### config.mk
export PLATFORM = asap7
export DESIGN_NAME = booth_r4_seq_mult_flat
export DESIGN_NICKNAME = d
export VERILOG_FILES = /design/src/rtl/booth_r4_seq_mult_if.sv /design/src/rtl/booth_r4_seq_mult.sv /design/src/flat_wrapper.sv
export SDC_FILE = /design/constraint.sdc
export NUM_CORES = 1
export LEC_CHECK = 0
export BUFFER_PORTS_ARGS = -buffer_cell BUFx2_ASAP7_75t_R
export CAP_MARGIN = 20
export CORE_ASPECT_RATIO = 0.5
export CORE_UTILIZATION = 55
export CORNER = BC
export DETAILED_ROUTE_END_ITERATION = 7
export PLACE_DENSITY = 0.88
export SYNTH_ARGS = -nofsm -noshare
export SYNTH_HDL_FRONTEND = slang
export SYNTH_SLANG_ARGS = --single-unit
### constraint.sdc
# times in ps, capacitances in fF
create_clock -name clk -period 618 [get_ports clk]
set_clock_uncertainty 20 [all_clocks]
set_input_delay 0 -clock clk [delete_from_list [all_inputs] [get_ports clk]]
set_output_delay 0 -clock clk [all_outputs]
set_load 0.5 [all_outputs]
### src/rtl/booth_r4_seq_mult_if.sv
// booth_r4_seq_mult_if -- request/response bundle for the radix-4 Booth
// sequential multiplier.
//   start   : request, only looked at while the multiplier is not busy
//   a, b    : multiplicand / multiplier, captured when start is accepted
//   busy    : a multiplication is in flight
//   done    : one-cycle pulse, product is valid
//   product : 2*WIDTH result, held until the next accepted start
// master = requester, slave = multiplier.
interface booth_r4_seq_mult_if #(
  parameter int WIDTH = 8
) ();
  logic               start;
  logic [WIDTH-1:0]   a;
  logic [WIDTH-1:0]   b;
  logic               busy;
  logic               done;
  logic [2*WIDTH-1:0] product;

  modport master (output start, a, b, input  busy, done, product);
  modport slave  (input  start, a, b, output busy, done, product);
endinterface

### src/rtl/booth_r4_seq_mult.sv
// booth_r4_seq_mult -- sequential radix-4 Booth multiplier, one Booth digit
// retired per RUN cycle.
//   clk   : single clock, rising edge
//   rst_n : asynchronous, active-low reset
//   bus   : booth_r4_seq_mult_if.slave (start, a, b in; busy, done, product out)
// Build option: define BOOTH_SIGNED_EN for two's complement operands
// (NDIG = WIDTH/2); otherwise operands are unsigned, b is zero-extended by
// two bits and NDIG = WIDTH/2+1.
// WIDTH must be even and >= 4.
module booth_r4_seq_mult #(
  parameter int WIDTH = 8
) (
  input  logic clk,
  input  logic rst_n,
  booth_r4_seq_mult_if.slave bus
);
`ifdef BOOTH_SIGNED_EN
  localparam int NDIG = WIDTH / 2;
`else
  localparam int NDIG = WIDTH / 2 + 1;
`endif
  localparam int AW = WIDTH + 2;       // accumulator: room for +-2A
  localparam int MW = 2 * NDIG;        // multiplier shift register
  localparam int PH = 2 * WIDTH - MW;  // accumulator bits that land in product
  localparam int CW = $clog2(NDIG);

  typedef enum logic [1:0] {S_IDLE, S_RUN, S_DONE} state_t;

  state_t             r_state, w_state_nxt;
  logic               w_load, w_step, w_last;
  logic [AW-1:0]      r_acc, r_a;
  logic [MW-1:0]      r_mul;
  logic               r_bm1;            // b[2i-1] of the current digit
  logic [CW-1:0]      r_cnt;
  logic [2*WIDTH-1:0] r_prod;

  logic [AW-1:0]      w_a_ext;
  logic [MW-1:0]      w_b_ext;
  logic [2:0]         w_dig;
  logic               w_zero, w_two, w_neg;
  logic [AW-1:0]      w_mult, w_addend, w_sum, w_acc_nxt;
  logic [MW-1:0]      w_mul_nxt;

`ifdef BOOTH_SIGNED_EN
  assign w_a_ext = {{2{bus.a[WIDTH-1]}}, bus.a};
  assign w_b_ext = bus.b;
`else
  assign w_a_ext = {2'b00, bus.a};
  assign w_b_ext = {2'b00, bus.b};
`endif

  // FSM state register
  always_ff @(posedge clk or negedge rst_n) begin
    if (!rst_n) r_state <= S_IDLE;
    else        r_state <= w_state_nxt;
  end

  // FSM next state / datapath controls
  always_comb begin
    w_state_nxt = r_state;
    w_load      = 1'b0;
    w_step      = 1'b0;
    w_last      = 1'b0;
    case (r_state)
      S_IDLE: if (bus.start) begin
        w_load      = 1'b1;
        w_state_nxt = S_RUN;
      end
      S_RUN: begin
        w_step = 1'b1;
        if (r_cnt == CW'(NDIG - 1)) begin
          w_last      = 1'b1;
          w_state_nxt = S_DONE;
        end
      end
      S_DONE: begin
        if (bus.start) begin
          w_load      = 1'b1;
          w_state_nxt = S_RUN;
        end else begin
          w_state_nxt = S_IDLE;
        end
      end
      default: w_state_nxt = S_IDLE;
    endcase
  end

  // Booth digit decode from (b[2i+1], b[2i], b[2i-1])
  assign w_dig = {r_mul[1:0], r_bm1};
  always_comb begin
    w_zero = 1'b0;
    w_two  = 1'b0;
    w_neg  = 1'b0;
    case (w_dig)
      3'b000, 3'b111: w_zero = 1'b1;
      3'b001, 3'b010: ;
      3'b011:         w_two  = 1'b1;
      3'b100: begin   w_two  = 1'b1; w_neg = 1'b1; end
      default:        w_neg  = 1'b1;   // 101, 110
    endcase
  end

  // Negative multiples: invert here, the +1 rides in as carry on the add.
  always_comb begin
    w_mult = '0;
    if (!w_zero) w_mult = w_two ? {r_a[AW-2:0], 1'b0} : r_a;
    w_addend  = w_neg ? ~w_mult : w_mult;
    w_sum     = r_acc + w_addend + AW'(w_neg);
    // {acc, mul} is one long register shifted arithmetically by 2
    w_acc_nxt = {{2{w_sum[AW-1]}}, w_sum[AW-1:2]};
    w_mul_nxt = {w_sum[1:0], r_mul[MW-1:2]};
  end

  always_ff @(posedge clk or negedge rst_n) begin
    if (!rst_n) begin
      r_acc  <= '0;
      r_a    <= '0;
      r_mul  <= '0;
      r_bm1  <= 1'b0;
      r_cnt  <= '0;
      r_prod <= '0;
    end else if (w_load) begin
      r_acc  <= '0;
      r_a    <= w_a_ext;
      r_mul  <= w_b_ext;
      r_bm1  <= 1'b0;
      r_cnt  <= '0;
    end else if (w_step) begin
      r_acc  <= w_acc_nxt;
      r_mul  <= w_mul_nxt;
      r_bm1  <= r_mul[1];
      r_cnt  <= r_cnt + 1'b1;
      // After the last digit the low 2*WIDTH bits of {acc, mul} are A*B.
      if (w_last) r_prod <= {w_acc_nxt[PH-1:0], w_mul_nxt};
    end
  end

  assign bus.busy    = (r_state == S_RUN);
  assign bus.done    = (r_state == S_DONE);
  assign bus.product = r_prod;
endmodule

### src/flat_wrapper.sv
// flat-port wrapper written by rule: the top's interface ports become plain ports
module booth_r4_seq_mult_flat 
#(
  parameter int WIDTH = 8
)
  (clk, rst_n, bus_start, bus_a, bus_b, bus_busy, bus_done, bus_product);
  booth_r4_seq_mult_if #(.WIDTH(WIDTH)) bus_i ();
  input  logic clk;
  input  logic rst_n;
  input wire logic [$bits(bus_i.start)-1:0] bus_start;
  input wire logic [$bits(bus_i.a)-1:0] bus_a;
  input wire logic [$bits(bus_i.b)-1:0] bus_b;
  output wire logic [$bits(bus_i.busy)-1:0] bus_busy;
  output wire logic [$bits(bus_i.done)-1:0] bus_done;
  output wire logic [$bits(bus_i.product)-1:0] bus_product;
  assign bus_i.start = bus_start;
  assign bus_i.a = bus_a;
  assign bus_i.b = bus_b;
  assign bus_busy = bus_i.busy;
  assign bus_done = bus_i.done;
  assign bus_product = bus_i.product;
  booth_r4_seq_mult #(.WIDTH(WIDTH)) u_core (.clk(clk), .rst_n(rst_n), .bus(bus_i));
endmodule
==> results.yml, run 1 <==
synthesis:
  ys_ff_latch: 48
  synth_most_common_cell: "DFFASRHQNx1"
  synth_warnings: 1
  yosys.area.top_type_share_pct: 42.1
  async_flop_share_pct: 100
  ys_types: 38
  ys_top_cells_by_count: "48 x DFFASRHQNx1, 43 x INVx1, 21 x OA21x2"
  synthTopCellsByArea: "DFFASRHQNx1 42%, XNOR2x2 5.6%, OA21x2 5.0%, INVx1 4.4%, XOR2x2 3.7%"
  syn_area_um2: 43.2
  yosysSeqAreaShare_pct: 42.1
  synth_largest_area_cell: "DFFASRHQNx1"
  synth_cells: 293
  ys.flop_type: "DFFASRHQNx1"
  syn_area_per_cell_um2: 0.147
grt:
  grt_max_degree: 49
  grt_pass1_vias: 3191
  grt_pass1_wl_um: 1570
  grt-ovfl-total: 0
  grt_usage_pct: 10.3
worst_setup_path:
  cp_num_buf_inv: 2
  worstRegToRegCells: 11
  cp-start-kind: "register"
  path_cells: "INVx1, AO32x2, OR2x2, FAx1, INVx1, AOI211x1, AO221x1, AO22x1, XNOR2x2, NAND2x1, OA21x2"
  end_kind: "register"
  cp_slowest_stage_delay_ps: 87
  arrival_ps: 389
  rrSetupSlack_ps: 239
  cp_num_cells: 11
  path_class: "register to register"
  critPathRequiredTime_ps: 628
  critical-path-top-delay-family: "compound AO/OA/AOI/OAI gates"
  crit_slowest_cell: "DFFASRHQNx1"
  critPathMaxFanout: 15
  cp_common_cell: "INVx1"
clock_tree:
  cts.clk_slew.worst_paths_ps: 21
  insertion_delay_ps: 44
  cts_tree: "built"
  cts_buffers: 5
  cts_sinks: 48
  cts_root_buf: "BUFx4"
  clock_path_buffers: 2
  htreeDepth: 2
layout:
  num_antenna_cells: 0
  area_growth_pct: 25.2
  final_core_util_pct: 73.0
  nNetsFinal: 464
  drive_gt1_share_pct: 43.2
timing:
  slew_violations: 0
  min_period_ps: 379
  clock.fmax_mhz: 2640
  finalHoldViolations: 0
  fin_ws_ps: 239
  tightest_slew_ps: 175
  holdWs_ps: 1.78
  fin_crit_sh_pct: 61.3
  relSlewSlack_pct: 45.4
  finalSetupViolCount: 0
  rsz0062_at_grt: "false"
  tns_ps: 0
floorplanning:
  core_um2: 74.1
  dieArea_um2: 120
  dieWidth_um: 14.5
  rows: 22
  chipHeight_um: 8.27
  initial_utilization_pct: 58.3
  ios: 37
route:
  drc: 0
  wl_per_cell_um: 2.00
  routed-via-count: 3521
  drt-total-wl_um: 978
  postRouteAntennaNets: 0
  vias_per_cell: 7.22
  firstDrtPassIters: 4
  drt_first_iter_violations: 112
placement:
  port_buffers: 36
  dp_hpwl_um: 634
  post-place-ws_ps: 257
  finalWeightedCongestion: 0.583
job:
  drv_cap: 0
hold_path:
  hold_path.class: "input port to register"
  hold_depth: 6
status:
  status: "completed"
==> area by class of cell <==
type,instances,area [µm²]
inverters,43,1.88
fillers,308,20.0
flip-flops and latches,48,18.2
multi-input cells,186,21.7
tie cells,48,2.10
well taps,44,1.28
repair buffers,112,8.16
clock inverters,1,0.102
clock buffers,6,0.685
==> flip-flops by register name, indices dropped and copies added (netlist names) <==
| name | cells |
|---|---|
| u_core.r_mul | 10 |
| u_core.r_state | 2 |
| u_core.r_acc | 8 |
| u_core.r_a | 8 |
| u_core.r_cnt | 3 |
| u_core.r_bm1 | 1 |
| u_core.bus.product | 16 |
==> placed cells by master (no fill, tap or decap), drive strengths merged <==
| master | count |
|---|---|
| OAI21 | 2 |
| AO21 | 15 |
| OR2 | 8 |
| BUF | 118 |
| TIEHI | 48 |
| AND3 | 13 |
| MAJ | 1 |
| OA21 | 21 |
| OA211 | 1 |
| OA222 | 2 |
| AO22 | 4 |
| FA | 1 |
| AND4 | 8 |
| XOR2 | 10 |
| OAI22 | 6 |
| AO32 | 6 |
| NOR3 | 2 |
| OA22 | 1 |
| INV | 44 |
| OR3 | 7 |
| AO211 | 1 |
| XNOR2 | 15 |
| DFFASRHQN | 48 |
| AO221 | 10 |
| AOI211 | 4 |
| AND2 | 9 |
| AOI21 | 1 |
| AOI221 | 5 |
| NAND2 | 13 |
| OR4 | 2 |
| NOR2 | 17 |
| AOI22 | 1 |
==> worst min-delay path, cell delays in order <==
cell and delay [ps]:
BUFx2 10, BUFx2 12, BUFx2 12, BUFx2 13, AO221x1 19, BUFx2 14
==> cells by family (layout without fill, tap and decap cells) <==
family          after synthesis  count (layout)  synth area share [%]
xor+xnor                     25              25                  9.28
simple gates                 79              79                  16.7
compound gates               80              80                  23.4
flops                        48              48                  42.1
fa+ha+maj                     2               2                 0.776
buf+inv                      58             162                  7.59
other cells                   1              48                 0.101
==> through the flow <==
| step | instances | cell area, µm² |
|---|---|---|
| floorplan | 340 | 45.3 |
| global placement | 405 | 47.8 |
| detailed placement | 405 | 47.8 |
| CTS | 488 | 54.1 |
| global route | 488 | 54.1 |
| finish | 488 | 54.1 |
==> per-layer routing <==
metal	wire length, µm	track usage (%)	share of wire, %
M3	493	21.9	50
M5	37	2.55	3.8
M4	138	2.58	14
M2	310	23.1	32
M7	0	0	0
M6	0	0	0
==> worst paths after layout <==
kind,startpoint,to
worst max-delay path,u_core.r_mul[1],u_core.bus.product[14]
worst min-delay path,bus_b[1],u_core.r_mul[1]
worst max register to register,u_core.r_mul[1],u_core.bus.product[14]
worst min register to register,u_core.r_mul[9],u_core.r_mul[9]
max in group asynchronous,rst_n,u_core.r_acc[4]
min in group asynchronous,rst_n,u_core.r_a[4]
==> what timing repair did <==
item	CTS	global route
setup buffers	0	0
hold buffers	76	0
resized for setup	0	0
hold endpoints to repair	66	0
Power of run 1 is not shown: default switching activity piles up to over one toggle a cycle in this logic, so the estimate is an artifact.
==> run 2: changes to the inputs <==
Settings changed: ABC_AREA set to 1.
Clock period 618 ps to 390 ps, I/O delays scaled along.
==> run 2 against run 1 <==
Against the previous run:
- register-to-register slack worse by 210 ps
- first-iteration DRC count is 15% lower
- routed wire length is 4.5% higher
- final area is 10% higher
- synthesized cell count is 26% higher
- utilization is 3.1 points lower
- count of clock-buffer cells in the layout stayed put
- sequential cell count stayed put
- fmax is 6.1% higher
- non-clock buffer count is 10 higher
- sequential share of layout area is 3.1 points lower
- global-route usage is 0.28 points lower
==> results.yml, run 2 <==
synthesis:
  synthTopCellsByArea: "DFFASRHQNx1 38%, AOI21x1 9.7%, OAI21x1 7.8%, NOR2x1 7.7%, INVx1 5.7%"
  ys.flop_type: "DFFASRHQNx1"
  syn_area_um2: 48.0
  async_flop_share_pct: 100
  ys_top_cells_by_count: "63 x INVx1, 48 x DFFASRHQNx1, 42 x NOR2x1"
  synth_largest_area_cell: "DFFASRHQNx1"
  synth_cells: 370
  yosysSeqAreaShare_pct: 37.9
  synth_fa_ha_area_share_pct: 0.426
  synth-xor-area-share_pct: 4.04
  yosys.area_share.simple_pct: 21.5
  synth_comb_area_leader: "compound AO/OA/AOI/OAI gates"
  synth_warnings: 1
  ys_types: 27
  syn_area_per_cell_um2: 0.130
  synth_most_common_cell: "INVx1"
  ys_ff_latch: 48
  yosys.area.top_type_share_pct: 37.9
  synth_compound_area_share_pct: 26.7
floorplanning:
  dieArea_um2: 131
  chipHeight_um: 8.60
  initial_utilization_pct: 56.2
  dieWidth_um: 15.2
  core_um2: 85.4
  rows: 24
  ios: 37
timing:
  tightest_slew_ps: 180
  finalSetupViolCount: 0
  finalHoldViolations: 0
  tns_ps: 0
  relSlewSlack_pct: 43.6
  fin_crit_sh_pct: 91.6
  rsz0062_at_grt: "false"
  clock.fmax_mhz: 2800
  slew_violations: 0
  min_period_ps: 357
clock_tree:
  cts_sinks: 48
  cts_buffers: 5
  cts_setup_buffers: 0
  cts_root_buf: "BUFx4"
  insertion_delay_ps: 45
  cts.clk_slew.worst_paths_ps: 22
  cts_tree: "built"
  htreeDepth: 2
  cts_resized: 0
  clock_path_buffers: 2
worst_setup_path:
  cp-startpoint: "u_core.r_bm1"
  critPathRequiredTime_ps: 402
  rr_endpoint: "u_core.r_acc[6]"
  arrival_ps: 369
  critPathMaxFanout: 13
  path_class: "register to register"
  r2r_start: "u_core.r_bm1"
  end_kind: "register"
  crit_end: "u_core.r_acc[6]"
  cp-start-kind: "register"
  rrSetupSlack_ps: 33
  worstRegToRegCells: 13
layout:
  final_common_cell: "BUFx2"
  largest_register_ffs: 16
  final_cell_mix: "120 x BUFx2, 63 x INVx1, 48 x DFFASRHQNx1, 48 x TIEHIx1, 42 x NOR2x1"
  area_growth_pct: 24.4
  num_antenna_cells: 0
  drive_gt1_share_pct: 30.8
  nNetsFinal: 548
grt:
  grt_pass1_vias: 3609
  grt_usage_pct: 10.1
  grt_pass1_wl_um: 1710
  grt_max_degree: 49
  grt-ovfl-total: 0
route:
  drt-total-wl_um: 1020
  drt_first_iter_violations: 95
  firstDrtPassIters: 4
  drc: 0
  routed-via-count: 3841
  vias_per_cell: 6.66
  wl_per_cell_um: 1.77
  postRouteAntennaNets: 0
placement:
  finalWeightedCongestion: 0.537
  dp_hpwl_um: 640
  port_buffers: 36
hold_path:
  hold_path.class: "input port to asynchronous set/reset pin"
job:
  drv_cap: 0
status:
  status: "completed"
## run 2: worst min-delay path by stage
stage | from | end | slack (ps)
after floorplan | rst_n | u_core.bus.product[0] | -37
after global placement | bus_a[7] | u_core.r_a[7] | -5
after detailed placement | bus_a[6] | u_core.r_a[6] | -5
after CTS | bus_a[5] | u_core.r_a[5] | 4
after global routing | bus_a[1] | u_core.r_a[1] | 6
final | rst_n | u_core.r_a[6] | 2
## run 2: timing repair
item,in CTS,in global routing
hold buffers,84,0
setup endpoints to repair,0,0
hold endpoints to repair,65,0
## run 2: layout make-up
cell class	count	area, µm²
tie cells	48	2.10
inverters	66	2.95
flip-flops and latches	48	18.2
fillers	367	25.7
multi-input cells	237	25.2
repair buffers	122	8.92
clock inverters	2	0.175
well taps	48	1.40
clock buffers	6	0.685
## run 2: cells by family (layout without fill, tap and decap cells)
family	after synthesis	count (layout)
compound gates	114	114
xor+xnor	12	12
fa+ha+maj	1	1
buf+inv	84	196
flops	48	48
other cells	1	48
simple gates	110	110
## run 2: critical path, cell delays in order (launching register included)
cell	delay, ps
DFFASRHQNx1	73
NOR2x2	27
NOR2x2	34
NOR2x2	31
INVx3	18
OAI21x1	16
NOR2x1	16
OAI21x1	20
NAND2x1	19
NOR2x1	16
NAND2x1	12
OAI21x1	10
AND2x2	18
OAI21x1	8
## run 2: per-stage QoR
stage / area (µm²) / setup slack (ps) / hold slack (ps) / cells / util (%)
floorplan: 50.0 / 84.5 / -36.9 / 417 / -
global placement: 52.7 / 54.5 / -5.26 / 485 / 61.7
CTS: 59.7 / 47.3 / 4.00 / 577 / 69.9
finish: 59.7 / 32.7 / 1.88 / 577 / 69.9
detailed placement: 52.7 / 49.8 / -5.10 / 485 / 61.7
global route: 59.7 / 22.1 / 6.04 / 577 / 69.9
## run 2: per-layer routing
metal  vias up  wire, µm  global-route usage, %  part of all wire, %
M7           -         0                      0                    0
M6           0         0                      0                    0
M5           0        41                   3.24                  4.0
M4          45       106                   3.00                   10
M3         279       537                   21.2                   53
M2        2063       335                   21.3                   33
M1        1454         -                      -                    -
Power of run 2 is left out for the same reason.
==> run 3: changes to the inputs <==
Settings changed: ABC_AREA 1 to unset.
==> run 3 against run 2 <==
Against the previous run:
- routed wire length fell by 9.4%
- die area fell by 8.2%
- sequential cell count did not move
- count of clock-buffer cells in the layout did not move
- global-route usage fell by 0.058 points
- register-to-register slack improved by 13 ps
- sequential share of layout area rose by 2.8 points
- utilization rose by 3.8 points
- via count fell by 11%
- critical path depth fell by 1
- non-clock buffer count fell by 5
==> results.yml, run 3 (same netlist as run 1, synthesis figures left out) <==
route:
  drc: 0
  vias_per_cell: 6.94
  routed-via-count: 3426
  drt-total-wl_um: 926
  firstDrtPassIters: 4
  postRouteAntennaNets: 0
  drt_first_iter_violations: 128
  wl_per_cell_um: 1.87
worst_setup_path:
  cp_num_buf_inv: 3
  crit_slowest_cell: "DFFASRHQNx1"
  end_kind: "register"
  path_cells: "BUFx3, INVx1, AO32x2, OR2x2, FAx1, INVx1, AOI211x1, AO221x1, AO22x1, XNOR2x2, NAND2x1, OA21x2"
  cp-start-kind: "register"
  rr_endpoint: "u_core.bus.product[14]"
  r2r_start: "u_core.r_mul[1]"
  critical-path-top-delay-family: "compound AO/OA/AOI/OAI gates"
  critPathRequiredTime_ps: 402
  worstRegToRegCells: 12
  cp_slowest_stage_delay_ps: 50
  critPathMaxFanout: 13
  rrSetupSlack_ps: 46
  arrival_ps: 356
  cp_common_cell: "INVx1"
  path_class: "register to register"
timing:
  tightest_slew_ps: 173
  min_period_ps: 344
  rsz0062_at_grt: "false"
  slew_violations: 0
  clock.fmax_mhz: 2900
  tns_ps: 0
  holdWs_ps: 1.19
  relSlewSlack_pct: 46.1
  finalSetupViolCount: 0
  fin_ws_ps: 45.7
  finalHoldViolations: 0
  fin_crit_sh_pct: 88.3
placement:
  finalWeightedCongestion: 0.596
  port_buffers: 36
  post-place-ws_ps: 54.7
  dp_hpwl_um: 629
  place_inst: 409
hold_path:
  hold_path.class: "input port to asynchronous set/reset pin"
clock_tree:
  cts_buffers: 5
  cts.clk_slew.worst_paths_ps: 20
  clock_path_buffers: 2
  cts_root_buf: "BUFx4"
  cts_tree: "built"
  htreeDepth: 2
  insertion_delay_ps: 45
  cts_sinks: 48
floorplanning:
  dieArea_um2: 120
  rows: 22
  chipHeight_um: 8.27
  core_um2: 74.1
  dieWidth_um: 14.5
  initial_utilization_pct: 58.3
  ios: 37
layout:
  area_growth_pct: 26.4
  final_common_cell: "BUFx2"
  drive_gt1_share_pct: 44.0
  largest_register_ffs: 16
  final_cell_mix: "113 x BUFx2, 48 x DFFASRHQNx1, 48 x TIEHIx1"
  fin_cells: 494
  nNetsFinal: 469
  num_antenna_cells: 0
job:
  drv_cap: 0
grt:
  grt_max_degree: 49
  grt_pass1_vias: 3166
  grt_pass1_wl_um: 1540
  grt_usage_pct: 10.0
  grt-ovfl-total: 0
status:
  status: "completed"
## run 3: changes by cell type in the layout (fill, tap and decap cells not counted), sizes merged, moves of 6 or more
cell | previous run | this run
AND3 | 19 | 13
AND4 | 0 | 8
AO21 | 25 | 15
AOI21 | 40 | 1
INV | 68 | 45
NAND2 | 35 | 13
NOR2 | 45 | 17
OA21 | 1 | 21
OAI21 | 32 | 2
OAI22 | 0 | 6
OR2 | 1 | 8
OR3 | 0 | 7
XNOR2 | 1 | 15
## run 3: worst max-delay path by stage
stage	from	to	slack (ps)	depth (start not counted)
2_1_floorplan	u_core.r_mul[0]	u_core.r_acc[6]	82	11
3_3_place_gp	u_core.r_mul[1]	u_core.bus.product[14]	61	12
3_5_place_dp	u_core.r_mul[1]	u_core.r_acc[6]	55	12
4_1_cts	u_core.r_mul[1]	u_core.bus.product[14]	52	12
5_1_grt	u_core.r_mul[1]	u_core.bus.product[14]	39	12
6_report	u_core.r_mul[1]	u_core.bus.product[14]	46	12
## run 3: area by class of cell
type	count	area (µm²)
multi-input combinational	186	21.7
fill	327	19.5
sequential	48	18.2
timing repair buffer	117	8.59
tie	48	2.10
inverter	43	1.88
tap	44	1.28
clock buffer	6	0.685
clock inverter	2	0.175
## run 3: tightest hold or removal path, stage by stage
cell	delay (ps)
BUFx2	10
BUFx2	11
BUFx2	11
BUFx2	12
BUFx2	54
## run 3: repair_timing
item                      4_1_cts  5_1_grt
gates resized for setup         0        0
setup buffers                   0        0
hold buffers                   76        1
hold endpoints to repair       66        7
## run 3: metrics by stage
stage,utilization [%],area (µm²)
final,73.7,54.6
after CTS,73.6,54.5
after detailed placement,64.9,48.1
after global routing,73.7,54.6
after global placement,64.9,48.1
after floorplan,-,45.3
## run 3: layer usage
metal | global-route usage [%] | share of wire, % | wire length, µm | up-vias
M7 | 0 | 0 | 0 | -
M6 | 0 | 0 | 0 | 0
M5 | 2.95 | 3.3 | 31 | 0
M4 | 2.58 | 13 | 119 | 39
M3 | 20.5 | 50 | 464 | 288
M2 | 22.7 | 33 | 310 | 1829
M1 | - | - | - | 1270
Power of run 3 is left out for the same reason.
